File: src/rtl/sqrt_pkg.sv
// Shared types and sizing helpers for the sequential integer square-root engine.
package sqrt_pkg;

  typedef enum logic [1:0] {
    S_IDLE = 2'd0,
    S_CALC = 2'd1,
    S_FIN  = 2'd2
  } sqrt_state_e;

  // Clock cycles spent in CALC: each cycle retires 2*steps_per_cycle radicand bits.
  function automatic int sqrt_iter(input int in_w, input int steps_per_cycle);
    return in_w / (2 * steps_per_cycle);
  endfunction

  function automatic int sqrt_cnt_w(input int iter);
    return (iter > 1) ? $clog2(iter) : 1;
  endfunction

endpackage

File: src/rtl/sqrt_step.sv
// One restoring square-root recurrence step: folds two radicand bits into the
// partial remainder and decides the next root bit.
module sqrt_step #(
  parameter int OUT_W = 8
) (
  input  logic [OUT_W+1:0] rem_in,
  input  logic [OUT_W-1:0] root_in,
  input  logic [1:0]       bits,
  output logic [OUT_W+1:0] rem_out,
  output logic [OUT_W-1:0] root_out
);

  logic [OUT_W+3:0] rem_shift;
  logic [OUT_W+3:0] trial;
  logic [OUT_W+3:0] diff;
  logic             take;

  always_comb begin
    rem_shift = {rem_in, bits};
    trial     = {2'b00, root_in, 2'b01};
    diff      = rem_shift - trial;
    take      = (rem_shift >= trial);
    rem_out   = take ? diff[OUT_W+1:0] : rem_shift[OUT_W+1:0];
    root_out  = {root_in[OUT_W-2:0], take};
  end

endmodule

File: src/rtl/sqrt_calculator_gen2.sv
// Multi-cycle integer square root (floor root plus remainder) behind a start/done handshake.
// Define SQRT_ROUND_EN to round the reported root to nearest instead of flooring it.
module sqrt_calculator_gen2
  import sqrt_pkg::*;
#(
  parameter  int IN_W            = 16,
  parameter  int SIGNED_IN       = 1,
  parameter  int STEPS_PER_CYCLE = 1,
  localparam int OUT_W           = IN_W / 2
) (
  input  logic             clk,
  input  logic             rst,
  input  logic             start,
  input  logic [IN_W-1:0]  in,
  output logic [OUT_W-1:0] out,
  output logic [OUT_W:0]   rem,
  output logic             error,
  output logic             busy,
  output logic             done,
  output sqrt_state_e      state
);

  localparam int ITER  = sqrt_iter(IN_W, STEPS_PER_CYCLE);
  localparam int CNT_W = sqrt_cnt_w(ITER);

  // Handshake: a request is taken when start is high in IDLE outside the done
  // cycle; in is captured on that edge only. done pulses one cycle with the
  // result, and busy covers every cycle from after the accept through done.

  sqrt_state_e      state_q, state_d;
  logic [CNT_W-1:0] cnt_q;
  logic [IN_W-1:0]  rad_q;
  logic [OUT_W-1:0] root_q;
  logic [OUT_W+1:0] rem_q;
  logic             neg_q;
  logic             accept;
  logic             neg_in;
  logic [OUT_W-1:0] out_fin;

  logic [OUT_W+1:0] rem_c  [STEPS_PER_CYCLE+1];
  logic [OUT_W-1:0] root_c [STEPS_PER_CYCLE+1];

  assign neg_in = (SIGNED_IN != 0) && in[IN_W-1];
  assign accept = (state_q == S_IDLE) && start && !done;
  assign busy   = (state_q != S_IDLE) || done;
  assign state  = state_q;

  assign rem_c[0]  = rem_q;
  assign root_c[0] = root_q;

  for (genvar i = 0; i < STEPS_PER_CYCLE; i++) begin : g_step
    sqrt_step #(.OUT_W(OUT_W)) u_step (
      .rem_in  (rem_c[i]),
      .root_in (root_c[i]),
      .bits    (rad_q[IN_W-1-2*i -: 2]),
      .rem_out (rem_c[i+1]),
      .root_out(root_c[i+1])
    );
  end

`ifdef SQRT_ROUND_EN
  // rem_floor > root_floor means in is past (root+0.5)^2; saturate at all-ones.
  logic round_up;
  assign round_up = (rem_q > {2'b00, root_q}) && (root_q != {OUT_W{1'b1}});
  assign out_fin  = root_q + OUT_W'(round_up);
`else
  assign out_fin  = root_q;
`endif

  always_comb begin
    state_d = state_q;
    case (state_q)
      S_IDLE: if (accept) state_d = neg_in ? S_FIN : S_CALC;
      S_CALC: if (cnt_q == CNT_W'(ITER - 1)) state_d = S_FIN;
      S_FIN:  state_d = S_IDLE;
      default: state_d = S_IDLE;
    endcase
  end

  always_ff @(posedge clk) begin
    if (rst) state_q <= S_IDLE;
    else     state_q <= state_d;
  end

  always_ff @(posedge clk) begin
    if (rst) begin
      cnt_q  <= '0;
      rad_q  <= '0;
      root_q <= '0;
      rem_q  <= '0;
      neg_q  <= 1'b0;
      out    <= '0;
      rem    <= '0;
      error  <= 1'b0;
      done   <= 1'b0;
    end else begin
      done <= 1'b0;
      case (state_q)
        S_IDLE: begin
          if (accept) begin
            rad_q  <= in;
            root_q <= '0;
            rem_q  <= '0;
            cnt_q  <= '0;
            neg_q  <= neg_in;
          end
        end
        S_CALC: begin
          rad_q  <= rad_q << (2 * STEPS_PER_CYCLE);
          root_q <= root_c[STEPS_PER_CYCLE];
          rem_q  <= rem_c[STEPS_PER_CYCLE];
          cnt_q  <= cnt_q + 1'b1;
        end
        S_FIN: begin
          done  <= 1'b1;
          error <= neg_q;
          out   <= neg_q ? '0 : out_fin;
          rem   <= neg_q ? '0 : (OUT_W+1)'(rem_q);
        end
        default: ;
      endcase
    end
  end

endmodule

File: config.mk
export PLATFORM = asap7
export DESIGN_NAME = sqrt_calculator_gen2
export DESIGN_NICKNAME = d
export VERILOG_FILES = /design/src/rtl/sqrt_pkg.sv /design/src/rtl/sqrt_step.sv /design/src/rtl/sqrt_calculator_gen2.sv
export SDC_FILE = /design/constraint.sdc
export NUM_CORES = 1
export LEC_CHECK = 0
export BUFFER_PORTS_ARGS = -buffer_cell BUFx2_ASAP7_75t_R
export CORE_ASPECT_RATIO = 1.75
export CORE_MARGIN = 1
export CORE_UTILIZATION = 40
export CORNER = WC
export DETAILED_ROUTE_END_ITERATION = 6
export SYNTH_ARGS = -nofsm -noshare
export SYNTH_HDL_FRONTEND = slang
export SYNTH_SLANG_ARGS = --single-unit
File: constraint.sdc
# times in ps, capacitances in fF
create_clock -name clk -period 657 [get_ports clk]
set_input_delay 164.25 -clock clk [delete_from_list [all_inputs] [get_ports clk]]
set_output_delay 164.25 -clock clk [all_outputs]
set_load 5 [all_outputs]
File: asap7_excerpts/config.mk
# Excerpt of asap7/config.mk
# A value set with ?= is a default, which the design's own settings replace.
export DONT_USE_CELLS          = *x1p*_ASAP7* *xp*_ASAP7*
export DONT_USE_CELLS          += SDF* ICG*
export IO_PLACER_H             ?= M4
export IO_PLACER_V             ?= M5
export PLACE_DENSITY ?= 0.60
export MIN_ROUTING_LAYER       ?= M2
export MIN_CLK_ROUTING_LAYER   ?= M4
export MAX_ROUTING_LAYER       ?= M7
File: asap7_excerpts/tech.lef
# Excerpt of asap7/lef/asap7_tech_1x_201209.lef
LAYER M2
  TYPE ROUTING ;
  DIRECTION HORIZONTAL ;
  WIDTH 0.018 ;
  PITCH 0.045 0.036 ;
END M2
LAYER M3
  TYPE ROUTING ;
  DIRECTION VERTICAL ;
  PITCH 0.036 ;
  WIDTH 0.018 ;
END M3
LAYER M4
  TYPE ROUTING ;
  DIRECTION HORIZONTAL ;
  PITCH 0.048 ;
  WIDTH 0.024 ;
END M4
LAYER M5
  TYPE ROUTING ;
  DIRECTION VERTICAL ;
  PITCH 0.048 ;
  WIDTH 0.024 ;
END M5
LAYER M6
  TYPE ROUTING ;
  DIRECTION HORIZONTAL ;
  PITCH 0.064 ;
  WIDTH 0.032 ;
END M6
LAYER M7
  TYPE ROUTING ;
  DIRECTION VERTICAL ;
  PITCH 0.064 ;
  WIDTH 0.032 ;
  TYPE ROUTING ;
  DIRECTION VERTICAL ;
END M7
# Excerpt of asap7/lef/asap7sc7p5t_28_R_1x_220121a.lef
SITE asap7sc7p5t
  CLASS CORE ;
  SIZE 0.054 BY 0.270 ;
END asap7sc7p5t
File: asap7_excerpts/setRC.tcl
# Excerpt of asap7/setRC.tcl
# Resistance in kohm and capacitance in fF, per um of wire. Final timing uses extracted values instead.
set_layer_rc -layer M2 -resistance 4.62311E-02 -capacitance 1.84542E-01
set_layer_rc -layer M3 -resistance 3.63251E-02 -capacitance 1.53955E-01
set_layer_rc -layer M4 -resistance 2.03083E-02 -capacitance 1.89434E-01
set_layer_rc -layer M5 -resistance 1.93005E-02 -capacitance 1.71593E-01
set_layer_rc -layer M6 -resistance 1.18619E-02 -capacitance 1.76146E-01
set_layer_rc -layer M7 -resistance 1.25311E-02 -capacitance 1.47030E-01
set_wire_rc -signal -resistance 3.23151E-02 -capacitance 1.73323E-01
set_wire_rc -clock -resistance 5.13971E-02 -capacitance 1.44549E-01
File: asap7_excerpts/cells.lib
/* Excerpt of the cell library that the flow read, with its values unchanged. Cells: for some kinds
   of gate, the type with the most total area after synthesis (run 1). Some cells of the worst setup
   path after synthesis (run 1) are included. Some of that path's arcs have their delay table, with
   only the index points near the path's slews and loads. Where several tables fit an arc's edges,
   the slowest sets its delay; tables that set no delay on this path are left out. Units and nominal
   conditions, the same in each file, are given once. Everything else is left out. */
/* asap7/lib/NLDM/asap7sc7p5t_AO_RVT_SS_nldm_211120.lib.gz */
library (asap7sc7p5t_AO_RVT_SS_nldm_211120) {
  delay_model : table_lookup;
  capacitive_load_unit (1,ff);
  leakage_power_unit : "1pW";
  time_unit : "1ps";
  voltage_unit : "1V";
  nom_temperature : 100;
  nom_voltage : 0.63;
  operating_conditions (PVT_0P63V_100C) {
    process : 1;
    temperature : 100;
    voltage : 0.63;
  }
  cell (AOI211x1_ASAP7_75t_R) {
    area : 0.17496;
    leakage_power () {
      value : 1473.67;
    }
    pin (Y) {
      direction : output;
      function : "(!A1 * !B * !C) + (!A2 * !B * !C)";
    }
    pin (A1) {
      direction : input;
      capacitance : 0.760731;
    }
    pin (A2) {
      direction : input;
      capacitance : 0.842862;
    }
    pin (B) {
      direction : input;
      capacitance : 0.820116;
    }
    pin (C) {
      direction : input;
      capacitance : 0.904409;
    }
  }
}
/* asap7/lib/NLDM/asap7sc7p5t_INVBUF_RVT_SS_nldm_220122.lib.gz */
library (asap7sc7p5t_INVBUF_RVT_SS_nldm_211120) {
  lu_table_template (delay_template_7x7_x1) {
    variable_1 : input_net_transition;
    variable_2 : total_output_net_capacitance;
  }
  cell (BUFx6f_ASAP7_75t_R) {
    area : 0.1458;
    pin (Y) {
      direction : output;
      function : "A";
      timing () {
        related_pin : "A";
        timing_sense : positive_unate;
        timing_type : combinational;
        cell_fall (delay_template_7x7_x1) {
          index_1 ("20, 40");
          index_2 ("2.88, 5.76, 11.52, 23.04");
          values ( \
            "28.8082, 32.1925, 37.8381, 47.8333", \
            "35.6888, 39.0962, 44.7122, 54.6717" \
          );
        }
      }
    }
    pin (A) {
      direction : input;
      capacitance : 1.11924;
    }
  }
  cell (INVx1_ASAP7_75t_R) {
    area : 0.04374;
    leakage_power () {
      value : 707.158;
    }
    pin (Y) {
      direction : output;
      function : "!A";
    }
    pin (A) {
      direction : input;
      capacitance : 0.578766;
    }
  }
}
/* asap7/lib/NLDM/asap7sc7p5t_OA_RVT_SS_nldm_211120.lib.gz */
library (asap7sc7p5t_OA_RVT_SS_nldm_211120) {
  lu_table_template (delay_template_7x7_x1) {
    variable_1 : input_net_transition;
    variable_2 : total_output_net_capacitance;
  }
  cell (OA21x2_ASAP7_75t_R) {
    area : 0.10206;
    leakage_power () {
      value : 2495.68;
    }
    pin (Y) {
      direction : output;
      function : "(A1 * B) + (A2 * B)";
      timing () {
        related_pin : "B";
        timing_sense : positive_unate;
        timing_type : combinational;
        when : "(A1 * !A2)";
        cell_fall (delay_template_7x7_x1) {
          index_1 ("10, 20");
          index_2 ("1.44, 2.88");
          values ( \
            "26.643, 31.1295", \
            "30.3804, 34.8714" \
          );
        }
      }
    }
    pin (A1) {
      direction : input;
      capacitance : 0.513005;
    }
    pin (A2) {
      direction : input;
      capacitance : 0.542924;
    }
    pin (B) {
      direction : input;
      capacitance : 0.531608;
    }
  }
}
/* asap7/lib/NLDM/asap7sc7p5t_SEQ_RVT_SS_nldm_220123.lib */
library (asap7sc7p5t_SEQ_RVT_SS_nldm_220123) {
  cell (DFFHQNx1_ASAP7_75t_R) {
    area : 0.2916;
    leakage_power () {
      value : 3148.24;
    }
    pin (QN) {
      direction : output;
      function : "IQN";
    }
    pin (CLK) {
      direction : input;
      capacitance : 0.446638;
    }
    pin (D) {
      direction : input;
      capacitance : 0.524726;
    }
    ff (IQN,IQNN) {
      clocked_on : "CLK";
      next_state : "!D";
    }
  }
}
/* asap7/lib/NLDM/asap7sc7p5t_SIMPLE_RVT_SS_nldm_211120.lib.gz */
library (asap7sc7p5t_SIMPLE_RVT_SS_nldm_211120) {
  lu_table_template (delay_template_7x7_x1) {
    variable_1 : input_net_transition;
    variable_2 : total_output_net_capacitance;
  }
  cell (NAND2x1_ASAP7_75t_R) {
    area : 0.08748;
    leakage_power () {
      value : 1019.9;
    }
    pin (Y) {
      direction : output;
      function : "(!A) + (!B)";
    }
    pin (A) {
      direction : input;
      capacitance : 0.924899;
    }
    pin (B) {
      direction : input;
      capacitance : 0.924444;
    }
  }
  cell (NOR2x2_ASAP7_75t_R) {
    area : 0.1458;
    pin (Y) {
      direction : output;
      function : "(!A * !B)";
      timing () {
        related_pin : "B";
        timing_sense : negative_unate;
        timing_type : combinational;
        cell_rise (delay_template_7x7_x1) {
          index_1 ("20, 40");
          index_2 ("5.76, 11.52, 23.04");
          values ( \
            "30.8185, 49.2726, 85.8668", \
            "37.1449, 55.6709, 92.3044" \
          );
        }
      }
    }
    pin (A) {
      direction : input;
      capacitance : 1.81013;
    }
    pin (B) {
      direction : input;
      capacitance : 1.92722;
    }
  }
  cell (XNOR2x1_ASAP7_75t_R) {
    area : 0.17496;
    pin (Y) {
      direction : output;
      function : "(A * B) + (!A * !B)";
      timing () {
        related_pin : "B";
        timing_sense : positive_unate;
        timing_type : combinational;
        when : "A";
        cell_rise (delay_template_7x7_x1) {
          index_1 ("20, 40, 80");
          index_2 ("0.72, 1.44");
          values ( \
            "31.7014, 34.9456", \
            "36.5161, 39.725", \
            "44.2024, 47.5741" \
          );
        }
      }
    }
    pin (A) {
      direction : input;
      capacitance : 1.3931;
    }
    pin (B) {
      direction : input;
      capacitance : 1.40192;
    }
  }
}
# [Word-level counts from Yosys, hierarchy flattened]
# Index checks and enable logic that the tools add are counted.
[classes] addsub=2 n_lt_le_gt_ge=1 n_eq_ne=5 n_mux=16 reduce_logical=10
[ops] op="16-bit case mux with 2 select lines" n=1
[ops] op="10-bit 2-to-1 mux" n=2
[ops] op="10-bit case mux with 2 select lines" n=1
[ops] op="16-bit 2-to-1 mux" n=1
[ops] op="8-bit 2-to-1 mux" n=2
[ops] op="8-bit case mux with 2 select lines" n=1
[ops] op="12-bit by 10-bit greater-or-equal comparator with 1-bit output" n=1
[ops] op="10-bit subtractor" n=1
[ops] op="9-bit 2-to-1 mux" n=1
[ops] op="2-bit 2-to-1 mux" n=3
[ops] op="3-bit case mux with 2 select lines" n=1
[ops] op="2-bit AND reduction" n=3
[ops] op="2-bit inequality test (second input constant)" n=2
[ops] op="2-bit case mux with 2 select lines" n=1
[ops] op="2-bit nonzero test" n=2
[ops] op="3-bit by 1-bit adder with 3-bit output (second input constant)" n=1
[ops] op="3-bit == test (second input constant)" n=1
[ops] op="3-bit 2-to-1 mux" n=1
[ops] op="2-bit by 1-bit == test with 1-bit output (second input constant)" n=1
[ops] op="2-bit == test (second input constant)" n=1
[ops] op="1-bit logical AND" n=2
[ops] op="2-bit zero test" n=1
[ops] op="1-bit zero test" n=1
[ops] op="1-bit logical OR" n=1
[ops] op="1-bit 2-to-1 mux" n=1
[totals] register_bits=59 inputBits=19 output_inout_bits=22

# [Longest topological paths before layout]
# Gate-level depths: netlist (run 1).
[logic_depth] depth_word=5 mapped_depth=9

# [By module]
# A second synthesis (run 1) with hierarchy kept.
[hier_totals] hier_cells=441 area_unflattened_um2=56.016
[modules_own_cells] mod="sqrt_calculator_gen2" instances=1 cells_per_inst=344 area_per_inst_um2=45.183
[modules_own_cells] mod="sqrt_step" instances=1 cells_per_inst=97 area_per_inst_um2=10.833

# [Least setup slack after synthesis (run 1)]
# Ideal clock, no wire load.
[synth_path] path_kind="register -> register" start="register root_q[3] (netlist: out_fin[3])" end="register rem_q[0]" arrival_ps=441.8 setup_slack_ps=187.9 stages_incl_launch_ff=10 n_path_buf=2 period_less_slack_ps=469.1 path_cell_list="DFFHQNx1 -> BUFx6f -> XNOR2x1 -> OA211x2 -> OA21x2 -> OA211x2 -> NOR2x2 -> XNOR2x1 -> AO32x1 -> BUFx3"
[synth_via] elab_chain_cells=3
[synth_rtl] item="from (decl)" line="sqrt_calculator_gen2.sv:33" source="logic [OUT_W-1:0] root_q;"
[synth_rtl] item="from (signal assigned)" line="sqrt_calculator_gen2.sv:110" source="root_q <= root_c[STEPS_PER_CYCLE];"
[synth_rtl] item="12-bit by 10-bit greater-or-equal comparator with 1-bit output" line="sqrt_step.sv:22" source="take = (rem_shift >= trial);"
[synth_rtl] item="10-bit 2-to-1 mux" line="sqrt_step.sv:23" source="rem_out = take ? diff[OUT_W+1:0] : rem_shift[OUT_W+1:0];"
[synth_rtl] item="10-bit case mux with 2 select lines" line="sqrt_calculator_gen2.sv:98" source="case (state_q)"
[synth_rtl] item="to (signal assigned)" line="sqrt_calculator_gen2.sv:111" source="rem_q <= rem_c[STEPS_PER_CYCLE];"
[synth_rtl] item="to (decl)" line="sqrt_calculator_gen2.sv:34" source="logic [OUT_W+1:0] rem_q;"
# No other way between the ends.
# A chain may end at the register's enable or synchronous reset.

# [Worst setup path in the final report (run 1)]
[layout_path] start="register state_q[1] (netlist: state[1])" end="output port busy"
[layout_via] elab_chain_cells=2
[layout_rtl] item="from (decl)" line="sqrt_calculator_gen2.sv:30" source="sqrt_state_e state_q, state_d;"
[layout_rtl] item="from (signal assigned)" line="sqrt_calculator_gen2.sv:82" source="else state_q <= state_d;"
[layout_rtl] item="2-bit nonzero test" line="sqrt_calculator_gen2.sv:45" source="assign busy = (state_q != S_IDLE) || done;"
[layout_rtl] item="1-bit logical OR" line="sqrt_calculator_gen2.sv:45"
[layout_rtl] item="to (decl)" line="sqrt_calculator_gen2.sv:18" source="output logic busy,"
# No other way between the ends.

# [Use of the excerpt's cells after synthesis (run 1)]
[synth_cells_by_type] lib_cell="DFFHQNx1" n=59 total_area_um2=17.204
[synth_cells_by_type] lib_cell="AOI211x1" n=15 total_area_um2=2.624
[synth_cells_by_type] lib_cell="OA21x2" n=25 total_area_um2=2.552
[synth_cells_by_type] lib_cell="NAND2x1" n=26 total_area_um2=2.274
[synth_cells_by_type] lib_cell="INVx1" n=41 total_area_um2=1.793
[synth_cells_by_type] lib_cell="XNOR2x1" n=3 total_area_um2=0.525
[synth_cells_by_type] lib_cell="BUFx6f" n=3 total_area_um2=0.437
[synth_cells_by_type] lib_cell="NOR2x2" n=1 total_area_um2=0.146
[synth_cells_by_type] lib_cell="types not in the excerpt (27)" n=175 total_area_um2=18.400
[synth_cells_by_type] lib_cell="total" n=348 total_area_um2=45.956

# [Slew, load and delay along the worst setup path after synthesis (run 1)]
# Ideal clock, no wire load.
[synth_launch] path_kind="register -> register" launch_clock_arrival_ps=0.0
[synth_arcs] lib_cell="DFFHQNx1" arc="CLK->QN" edge_in_out="rise->fall" input_slew_ps=0.0 fanout=1 load_cap_fF=1.12 cell_delay_ps=71.7
[synth_arcs] lib_cell="BUFx6f" arc="A->Y" edge_in_out="fall->fall" input_slew_ps=35.8 fanout=8 load_cap_fF=6.58 cell_delay_ps=38.5
[synth_arcs] lib_cell="XNOR2x1" arc="B->Y" edge_in_out="fall->fall" input_slew_ps=18.8 fanout=3 load_cap_fF=2.03 cell_delay_ps=37.1
[synth_arcs] lib_cell="OA211x2" arc="B->Y" edge_in_out="fall->fall" input_slew_ps=30.6 fanout=1 load_cap_fF=0.53 cell_delay_ps=57.3
[synth_arcs] lib_cell="OA21x2" arc="B->Y" edge_in_out="fall->fall" input_slew_ps=19.8 fanout=3 load_cap_fF=1.79 cell_delay_ps=31.4
[synth_arcs] lib_cell="OA211x2" arc="A1->Y" edge_in_out="fall->fall" input_slew_ps=19.8 fanout=4 load_cap_fF=3.79 cell_delay_ps=61.3
[synth_arcs] lib_cell="NOR2x2" arc="B->Y" edge_in_out="fall->rise" input_slew_ps=36.3 fanout=10 load_cap_fF=7.82 cell_delay_ps=42.6
[synth_arcs] lib_cell="XNOR2x1" arc="B->Y" edge_in_out="rise->rise" input_slew_ps=65.1 fanout=1 load_cap_fF=0.43 cell_delay_ps=40.0
[synth_arcs] lib_cell="AO32x1" arc="A3->Y" edge_in_out="rise->rise" input_slew_ps=27.5 fanout=1 load_cap_fF=0.59 cell_delay_ps=37.1
[synth_arcs] lib_cell="BUFx3" arc="A->Y" edge_in_out="rise->rise" input_slew_ps=20.1 fanout=1 load_cap_fF=0.52 cell_delay_ps=24.8
[synth_path_end] arrival_ps=441.8 required_time_ps=629.7 setup_slack_ps=187.9

==> impl_summary.txt, run 1 <==
----------------------------------------------------
[Clock network]
  Clock sink count ... 59
  Post-CTS setup repair buffer count ... 0
  Hold-fix buffers at CTS ... 0
  Cts repair resizes ... 0
  Htree depth ... 3
  Clock transition time at the flip-flop clock pins of the worst setup and hold paths ... 29 ps
  TritonCTS clock tree ... done
  Number of buffers on the longest clock path ... 2
  Inserted Clock Buffers ... 9
  Clock root cell ... BUFx4_ASAP7_75t_R
  Clock latency reported for the late side of the worst-skew pair ... 88 ps

[Critical path]
  Worst Path Max Fanout ... 10
  Start point of the critical path ... state[1]$_SDFFE_PP0P_
  Critical register-to-register path startpoint ... out_fin[3]$_SDFFE_PP0P_
  End of the worst register-to-register path ... rem_q[0]$_SDFFE_PP0P_
  Worst reg2reg path depth ... 7
  Kind of critical path ... flip-flop to output pin
  Signal arrival time at the worst endpoint ... 340 ps
  Type of destination of the critical path ... output pin
  Startpoint Class ... flip-flop
  Required time at the worst-slack endpoint ... 493 ps
  Worst R2R Setup Slack ... 157 ps

[Flow run]
  Max-cap violations ... 0

[Yosys]
  Simple logic cell fraction of the synthesized area ... 18.1%
  Ys async rst share ... 0%
  Adder and majority cell fraction of the synthesized area ... 2.16%
  Yosys Warn Count ... 1
  Most used flip-flop cell after synthesis ... DFFHQNx1_ASAP7_75t_R
  Number of unique standard cell types used by synthesis ... 35
  Syn nets ... 368
  Cell count after synthesis ... 348
  Xor/xnor share of the synthesized area ... 4.63%
  Sequential share of the synthesized area ... 37.4%
  Seq cells post-synth ... 59
  Synthesized-area fraction occupied by ao, oa, aoi and oai cells ... 28.1%
  Largest family of logic cells by synthesized area ... compound AO/OA/AOI/OAI gates
  Mapped cell area ... 46.0 um2
  Avg Cell Area, Syn ... 0.132 um2

[Final layout]
  Post-Layout Inst Area ... 51.5 um2
  Diodes inserted ... 0
  Share of final-layout standard cells stronger than drive strength 1 ... 39.4%
  Number of cells in the finished layout apart from fillers ... 482
  # nets final ... 393
  Area Overhead vs Synth ... 12.0%

[Timing]
  # setup viols final ... 0
  Period utilisation layout ... 76.7%
  Final worst clock skew ... 4.95 ps
  Final TNS setup ... 0 ps
  Setup repair after global routing missed its margin ... no
  F_max ... 1980 MHz
  Minimum period implied by the final worst setup slack ... 504 ps
  Final Max Tran Viols ... 0
  Transition time at the pin with the least slew margin ... 192 ps
  Relative slew slack ... 40.0%
  Final-report hold violation count ... 0

[GRT]
  First-pass GRT wire length ... 1370 um
  Gr usage total ... 6.67%
  Pin count of the biggest net entering global routing ... 33
  Via count of the first global-routing pass ... 2924
  Remaining global-route overflow ... 0

[Place]
  Count of input and output buffers ... 40
  Placer Congestion ... 0.567
  Detail Placement HPWL ... 640 um
  Post-placement cell area ... 49.7 um2
  Dpl cells ... 466

[Run status]
  Outcome ... finished, final reports clean

[Route]
  Total number of vias ... 2997
  Total Wirelength ... 847 um
  Detailed-route wire length per cell ... 1.76 um
  Number of vias per cell after detailed routing ... 6.22
  DRC violations left ... 0
  Number of antenna-violating nets in the routed design ... 0
  Initial drt markers ... 41
  Count of TritonRoute iterations in the first routing pass ... 4

[Min path]
  Worst hold path class ... flip-flop to flip-flop
  Worst Min Path Start ... rad_q[10]$_SDFFE_PP0P_
  Worst hold path depth ... 1
  Hold-critical path endpoint ... rad_q[10]$_SDFFE_PP0P_

[Floorplanning]
  Row cnt ... 52
  Vertical extent of the die ... 16.2 um
  Die ar. ... 163 um2
  Placeable Area ... 113 um2
  Chip Width ... 10.1 um
  Starting utilization of the core area ... 40.7%
  Number of primary I/O pins ... 41

[Power and ir drop]
  Worst VDD drop ... 0.00112 V
  Cell Pwr Density ... 4300 nW/um2
  Overall power of the completed layout ... 0.000221 W
  Leak pwr ... 624 nW

----------------------------------------------------
cell usage in the layout, fill, tap and decap left out, types with 8 or more instances in the layout:
cell,count
AND2x2_ASAP7_75t_R,18
AND3x1_ASAP7_75t_R,17
AO32x1_ASAP7_75t_R,8
AOI211x1_ASAP7_75t_R,15
BUFx2_ASAP7_75t_R,47
BUFx4_ASAP7_75t_R,9
DFFHQNx1_ASAP7_75t_R,59
INVx1_ASAP7_75t_R,41
NAND2x1_ASAP7_75t_R,26
OA211x2_ASAP7_75t_R,19
OA21x2_ASAP7_75t_R,25
OAI21x1_ASAP7_75t_R,10
OR3x1_ASAP7_75t_R,18
XNOR2x2_ASAP7_75t_R,9
state kept, by name, summed over array words and instances (netlist names):
register	cells
state	2
cnt_q	3
out_fin	8
out	8
neg_q	1
rem_q	10
done	1
rad_q	16
error	1
rem	9
report_power, final:
group          total [W]  internal, W  switching [W]
registers      0.0000960    0.0000909     0.00000494
logic          0.0000602    0.0000284      0.0000313
clock network  0.0000653    0.0000368      0.0000284
through the flow:
stage	setup WS [ps]	hold WS (ps)	util (%)
detailed placement	162	83.4	44.0
global placement	167	83.8	44.0
floorplan	188	81.0	-
CTS	148	85.1	45.6
finish	153	84.4	45.6
global route	134	88.8	45.6
cells in the mapped netlist, types with 8 or more instances:
library cell,number,share of area (%)
OA21x2_ASAP7_75t_R,25,5.6
DFFHQNx1_ASAP7_75t_R,59,37
AND3x1_ASAP7_75t_R,17,3.2
BUFx2_ASAP7_75t_R,20,3.2
OA211x2_ASAP7_75t_R,19,4.8
AND2x2_ASAP7_75t_R,18,3.4
AO32x1_ASAP7_75t_R,8,2.0
INVx1_ASAP7_75t_R,41,3.9
OAI21x1_ASAP7_75t_R,10,2.5
XNOR2x2_ASAP7_75t_R,9,3.1
OR3x1_ASAP7_75t_R,18,3.4
AOI211x1_ASAP7_75t_R,15,5.7
NAND2x1_ASAP7_75t_R,26,4.9
worst max-delay path by stage:
stage	slack, ps	end	cells after the start
2_1_floorplan	188	rem_q[0]$_SDFFE_PP0P_	9
6_report	153	busy	3
5_1_grt	134	busy	3
4_1_cts	148	busy	3
3_3_place_gp	167	rem_q[0]$_SDFFE_PP0P_	7
3_5_place_dp	162	rem_q[0]$_SDFFE_PP0P_	7
cells by family after synthesis:
family                   Yosys count
flip-flops                        59
AND/OR/NAND/NOR                   92
AO/OA/AOI/OAI                    105
buffers and inverters             72
XOR/XNOR                          13
adder cells (fa/ha/maj)            7
per-layer routing:
metal	global-route usage (%)	vias to the layer above	wire (um)
M5	2.79	0	27
M7	0	-	0
M2	12.1	1648	297
M4	2.46	28	49
M6	0	0	0
M3	14.9	90	473
M1	-	1231	-
final cells by class:
type	instances	area [um2]
Clock buffer	16	1.78
Fill cell	579	61.5
Inverter	42	1.85
Multi-Input combinational cell	217	24.4
Sequential cell	59	17.2
Tap cell	104	3.03
Timing Repair Buffer	44	3.21
worst max-delay path, stage by stage (launching register included):
cell                  delay (ps)
DFFHQNx1_ASAP7_75t_R         127
AND3x1_ASAP7_75t_R            65
INVx1_ASAP7_75t_R             17
BUFx2_ASAP7_75t_R             42
(Power assumes the default switching activity.)
==> run 2, diff against run 1 <==
- clock period: 657 -> 530 ps (I/O delays scaled with it)
==> impl_summary.txt, run 2 (same netlist as run 1, synthesis figures left out) <==
----------------------------------------------------
[Final layout]
  Area Overhead vs Synth ... 12.7%
  Diodes inserted ... 0
  Filler cell count in the final layout ... 618
  Register ranked first by flip-flop count ... rad_q
  Highest-count cells in the layout ignoring fill and taps ... 59 x DFFHQNx1_ASAP7_75t_R, 50 x BUFx2_ASAP7_75t_R, 41 x INVx1_ASAP7_75t_R
  Leading registers by flop count ... rad_q (16), rem_q (10), rem (9)
  Most frequent standard cell in the layout excluding fill and tap cells ... DFFHQNx1_ASAP7_75t_R
  Number of flip-flops in the largest register ... 16
  Share of final-layout standard cells stronger than drive strength 1 ... 40.1%
  Utilization after layout ... 45.8%
  # nets final ... 397

[Flow run]
  Max-cap violations ... 0

[Clock network]
  Number of buffers on the longest clock path ... 2
  Hold-fix buffers at CTS ... 0
  Clock transition time at the flip-flop clock pins of the worst setup and hold paths ... 31 ps
  Clock sink count ... 59
  Cts repair resizes ... 0
  Inserted Clock Buffers ... 9
  Clock latency reported for the late side of the worst-skew pair ... 89 ps
  Post-CTS setup repair buffer count ... 0
  Htree depth ... 3
  TritonCTS clock tree ... done
  Clock root cell ... BUFx4_ASAP7_75t_R

[Timing]
  Final worst clock skew ... 5.34 ps
  Transition time at the pin with the least slew margin ... 205 ps
  Period utilisation layout ... 91.0%
  Minimum period implied by the final worst setup slack ... 482 ps
  Setup repair after global routing missed its margin ... no
  Final-report hold violation count ... 0
  # setup viols final ... 0
  Final Max Tran Viols ... 0
  F_max ... 2070 MHz
  Relative slew slack ... 36.0%
  Hold slack ... 77.9 ps
  Final TNS setup ... 0 ps

[Floorplanning]
  Vertical extent of the die ... 16.2 um
  Number of primary I/O pins ... 41
  Starting utilization of the core area ... 40.7%
  Row cnt ... 52
  Chip Width ... 10.1 um
  Die ar. ... 163 um2
  Placeable Area ... 113 um2

[Route]
  DRC violations left ... 0
  Total Wirelength ... 836 um
  Count of TritonRoute iterations in the first routing pass ... 4
  Number of antenna-violating nets in the routed design ... 0
  Total number of vias ... 2981
  Number of vias per cell after detailed routing ... 6.13
  Detailed-route wire length per cell ... 1.72 um
  Initial drt markers ... 61

[Critical path]
  Highest-delay cell along the critical path ... DFFHQNx1_ASAP7_75t_R
  Largest incremental delay on the critical path ... 123 ps
  Kind of critical path ... flip-flop to flip-flop
  Most Frequent Cell on Critical Path ... OA211x2_ASAP7_75t_R
  Worst Path Max Fanout ... 10
  Start point of the critical path ... rem_q[2]$_SDFFE_PP0P_
  CP Cell Sequence ... INVx2 -> OA211x2 -> AO221x2 -> OA211x2 -> NOR2x2 -> XNOR2x1 -> AO32x1
  Critical register-to-register path startpoint ... rem_q[2]$_SDFFE_PP0P_
  Required time at the worst-slack endpoint ... 598 ps
  Type of destination of the critical path ... flip-flop
  Worst reg2reg path depth ... 7
  Worst R2R Setup Slack ... 48 ps
  Signal arrival time at the worst endpoint ... 551 ps
  Worst setup path end ... rem_q[0]$_SDFFE_PP0P_
  End of the worst register-to-register path ... rem_q[0]$_SDFFE_PP0P_
  Startpoint Class ... flip-flop

[Place]
  Count of input and output buffers ... 40
  Placer Congestion ... 0.592
  Detail Placement HPWL ... 638 um

[Min path]
  Worst hold path class ... primary input to flip-flop

[GRT]
  First-pass GRT wire length ... 1390 um
  Via count of the first global-routing pass ... 2970
  Remaining global-route overflow ... 0
  Gr usage total ... 6.78%
  Pin count of the biggest net entering global routing ... 33

[Power and ir drop]
  Leak pwr ... 631 nW
  Cell Pwr Density ... 5310 nW/um2
  Worst VDD drop ... 0.00107 V

[Run status]
  Outcome ... finished, final reports clean

----------------------------------------------------
## run 2: cell types whose count changed in the layout (fill, tap and decap cells not counted), sizes merged
cell,delta
BUF,+4
## run 2: area by class of cell
cell class / count / area, um2 / area share (%)
clock buffer: 16 / 1.78 / 3.44
inverter: 42 / 1.85 / 3.58
multi-input combinational: 217 / 24.4 / 47.1
sequential: 59 / 17.2 / 33.2
tap: 104 / 3.03 / 5.86
timing repair buffer: 48 / 3.51 / 6.79
## run 2: worst min path at each step
stage | startpoint | endpoint | slack (ps) | depth (start not counted)
final | in[1] | rad_q[1]$_SDFFE_PP0P_ | 78 | 3
after global routing | in[1] | rad_q[1]$_SDFFE_PP0P_ | 71 | 3
after CTS | in[1] | rad_q[1]$_SDFFE_PP0P_ | 75 | 3
after detailed placement | rad_q[6]$_SDFFE_PP0P_ | rad_q[6]$_SDFFE_PP0P_ | 84 | 1
after global placement | rad_q[12]$_SDFFE_PP0P_ | rad_q[12]$_SDFFE_PP0P_ | 84 | 1
after floorplan | rad_q[10]$_SDFFE_PP0P_ | rad_q[10]$_SDFFE_PP0P_ | 81 | 1
## run 2: worst max-delay path, delay by kind of cell, from the launching register on
family,cells,cell delay (ps)
compound gates,4,223
buf+inv,1,24
flops,1,123
simple gates,1,48
xor+xnor,1,43
## run 2: per-layer routing
| layer | wire length, um | GRT usage [%] | share of wire [%] | vias to the layer above |
|---|---|---|---|---|
| M7 | 0 | 0 | 0 | - |
| M6 | 0 | 0 | 0 | 0 |
| M5 | 30 | 2.99 | 3.6 | 0 |
| M4 | 55 | 2.56 | 6.6 | 32 |
| M3 | 454 | 14.7 | 54 | 123 |
| M2 | 295 | 12.6 | 35 | 1585 |
| M1 | - | - | - | 1241 |
## run 2: where the power goes
group | internal, W | leakage, nW | switching, W | total (W)
registers | 0.000113 | 154 | 0.00000587 | 0.000119
logic | 0.0000355 | 447 | 0.0000384 | 0.0000743
clock network | 0.0000457 | 29.9 | 0.0000362 | 0.0000819
total | 0.000194 | 631 | 0.0000804 | 0.000275
## run 2: per-stage QoR
step / instances / total power, W / setup WS [ps] / area [um2]
global placement: 470 / 0.000197 / 53.6 / 50.0
global route: 486 / 0.000284 / 34.6 / 51.8
finish: 486 / 0.000275 / 47.6 / 51.8
detailed placement: 470 / 0.000197 / 49.9 / 50.0
CTS: 486 / 0.000276 / 49.2 / 51.8
floorplan: 348 / 0.000189 / 60.9 / 46.0
==> run 3, diff against run 2 <==
- BUFFER_PORTS_ARGS: -buffer_cell BUFx2_ASAP7_75t_R -> default
- DONT_BUFFER_PORTS: default -> 1
==> impl_summary.txt, run 3 (same netlist as run 1, synthesis figures left out) <==
----------------------------------------------------
[Clock network]
  Htree depth ... 3
  Clock root cell ... BUFx4_ASAP7_75t_R
  Number of buffers on the longest clock path ... 2
  Inserted Clock Buffers ... 9
  Clock transition time at the flip-flop clock pins of the worst setup and hold paths ... 29 ps
  Clock latency reported for the late side of the worst-skew pair ... 90 ps
  Hold-fix buffers at CTS ... 0
  Clock sink count ... 59
  Cts repair resizes ... 0
  Post-CTS setup repair buffer count ... 0
  TritonCTS clock tree ... done

[Min path]
  Hold-critical path endpoint ... out[5]$_SDFFE_PP0P_
  Worst Min Path Start ... rst
  Worst hold path depth ... 1
  Worst hold path class ... primary input to flip-flop

[Critical path]
  CP Cell Sequence ... AND2x4 -> FAx1 -> INVx1 -> MAJx2 -> MAJx2 -> OAI21x1 -> OA21x2 -> XNOR2x2 -> OAI21x1
  Startpoint Class ... flip-flop
  Largest incremental delay on the critical path ... 104 ps
  Highest-delay cell along the critical path ... DFFHQNx1_ASAP7_75t_R
  Signal arrival time at the worst endpoint ... 545 ps
  Worst reg2reg path depth ... 9
  End of the worst register-to-register path ... rem_q[9]$_SDFFE_PP0P_
  Kind of critical path ... flip-flop to flip-flop
  Type of destination of the critical path ... flip-flop
  Largest delay share family, worst path ... adder cells
  Critical register-to-register path startpoint ... rad_q[15]$_SDFFE_PP0P_
  WP buf/inv ... 1
  Worst Path Max Fanout ... 4
  Required time at the worst-slack endpoint ... 597 ps
  Worst R2R Setup Slack ... 53 ps

[Timing]
  Final worst clock skew ... 6.14 ps
  Final Max Tran Viols ... 0
  Transition time at the pin with the least slew margin ... 176 ps
  Least setup slack across all paths after layout ... 52.7 ps
  Final TNS setup ... 0 ps
  Setup repair after global routing missed its margin ... no
  Hold slack ... 31.9 ps
  Minimum period implied by the final worst setup slack ... 477 ps
  Final-report hold violation count ... 0
  # setup viols final ... 0
  F_max ... 2090 MHz
  Period utilisation layout ... 90.1%
  Relative slew slack ... 45.1%

[Power and ir drop]
  Switching fraction of total power ... 29.0%
  Register share of total power ... 43.7%
  Power share of the clock group ... 30.2%
  Cell Pwr Density ... 5530 nW/um2
  Worst VDD drop ... 0.00128 V
  Net load switching power ... 0.0000785 W
  Cell internal power dissipation ... 0.000192 W
  Leak pwr ... 571 nW
  Fraction of power consumed by combinational cells ... 26.2%

[Floorplanning]
  Number of primary I/O pins ... 41
  Die ar. ... 163 um2
  Chip Width ... 10.1 um
  Vertical extent of the die ... 16.2 um
  Starting utilization of the core area ... 40.7%
  Row cnt ... 52
  Placeable Area ... 113 um2

[Final layout]
  Most frequent standard cell in the layout excluding fill and tap cells ... DFFHQNx1_ASAP7_75t_R
  Highest-count cells in the layout ignoring fill and taps ... 59 x DFFHQNx1_ASAP7_75t_R, 41 x INVx1_ASAP7_75t_R, 26 x NAND2x1_ASAP7_75t_R
  Post-Layout Inst Area ... 49.0 um2
  Area Overhead vs Synth ... 6.63%
  Number of cells in the finished layout apart from fillers ... 448
  Leading registers by flop count ... rad_q (16), rem_q (10), rem (9)
  # nets final ... 359
  Share of final-layout standard cells stronger than drive strength 1 ... 33.4%
  Diodes inserted ... 0
  Filler cell count in the final layout ... 578
  Number of flip-flops in the largest register ... 16
  Register ranked first by flip-flop count ... rad_q

[Route]
  Count of TritonRoute iterations in the first routing pass ... 3
  Total Wirelength ... 831 um
  Total number of vias ... 2866
  Initial drt markers ... 61
  Number of antenna-violating nets in the routed design ... 0
  Detailed-route wire length per cell ... 1.85 um
  DRC violations left ... 0
  Number of vias per cell after detailed routing ... 6.40

[Place]
  Placer Congestion ... 0.595
  Dpl cells ... 432
  Post-placement cell area ... 47.2 um2
  Count of input and output buffers ... 0
  Detail Placement HPWL ... 631 um
  Worst setup slack before clock tree synthesis ... 53.9 ps

[GRT]
  First-pass GRT wire length ... 1340 um
  Grt peak-use layer ... M3
  Via count of the first global-routing pass ... 2815
  M2 Resource Use GR ... 12.3%
  Remaining global-route overflow ... 0
  Pin count of the biggest net entering global routing ... 33
  M4 track utilization from global routing ... 2.63%
  Gr usage total ... 6.61%
  GRT M3 Usage ... 13.8%

[Run status]
  Outcome ... finished, final reports clean

[Flow run]
  Max-cap violations ... 0

----------------------------------------------------
-- run 3: cell types whose count changed in the layout (fill, tap and decap cells not counted) --
| cell | change |
|---|---|
| BUFx2_ASAP7_75t_R | -38 |
-- run 3: how the worst max path moves through the flow --
stage               cells past startpoint               endpoint               startpoint
finish                                  9  rem_q[9]$_SDFFE_PP0P_   rad_q[15]$_SDFFE_PP0P_
floorplan                               9  rem_q[0]$_SDFFE_PP0P_  out_fin[3]$_SDFFE_PP0P_
detailed placement                      9  rem_q[9]$_SDFFE_PP0P_   rad_q[15]$_SDFFE_PP0P_
global route                            9  rem_q[9]$_SDFFE_PP0P_   rad_q[15]$_SDFFE_PP0P_
global placement                        9  rem_q[9]$_SDFFE_PP0P_   rad_q[15]$_SDFFE_PP0P_
CTS                                     9  rem_q[9]$_SDFFE_PP0P_   rad_q[15]$_SDFFE_PP0P_
-- run 3: worst register-to-register path, delay by kind of cell, from the launching register on --
family          cells  stage delay, ps
compound gates      3              85
xor+xnor            1              53
fa+ha+maj           3             138
buf+inv             1              28
flops               1             104
simple gates        1              48
-- run 3: final cells by class --
type                            instances  area (um2)  area share (%)
Clock buffer                           16        1.78            3.63
Inverter                               42        1.85            3.78
Multi-Input combinational cell        217        24.4            49.8
Sequential cell                        59        17.2            35.1
Tap cell                              104        3.03            6.19
Timing Repair Buffer                   10       0.744            1.52
-- run 3: stage by stage --
step	utilization, %	power (W)
2_1_floorplan	-	0.000189
5_1_grt	43.4	0.000280
3_3_place_gp	41.8	0.000193
4_1_cts	43.4	0.000272
3_5_place_dp	41.8	0.000193
6_report	43.4	0.000271
-- run 3: metal layers --
layer / routed length (um) / up-vias / part of all wire (%)
M5: 40 / 0 / 4.8
M4: 59 / 35 / 7.1
M3: 439 / 120 / 53
M2: 292 / 1547 / 35
M7: 0 / - / 0
M6: 0 / 0 / 0
M1: - / 1164 / -
-- run 3: power groups by stage --
stage                     combinational, W   clock, W  sequential [W]
after floorplan                  0.0000685          0        0.000121
after global routing             0.0000744  0.0000870        0.000119
after global placement           0.0000706          0        0.000122
after detailed placement         0.0000709          0        0.000122
final                            0.0000709  0.0000817        0.000118
after CTS                        0.0000711  0.0000828        0.000118
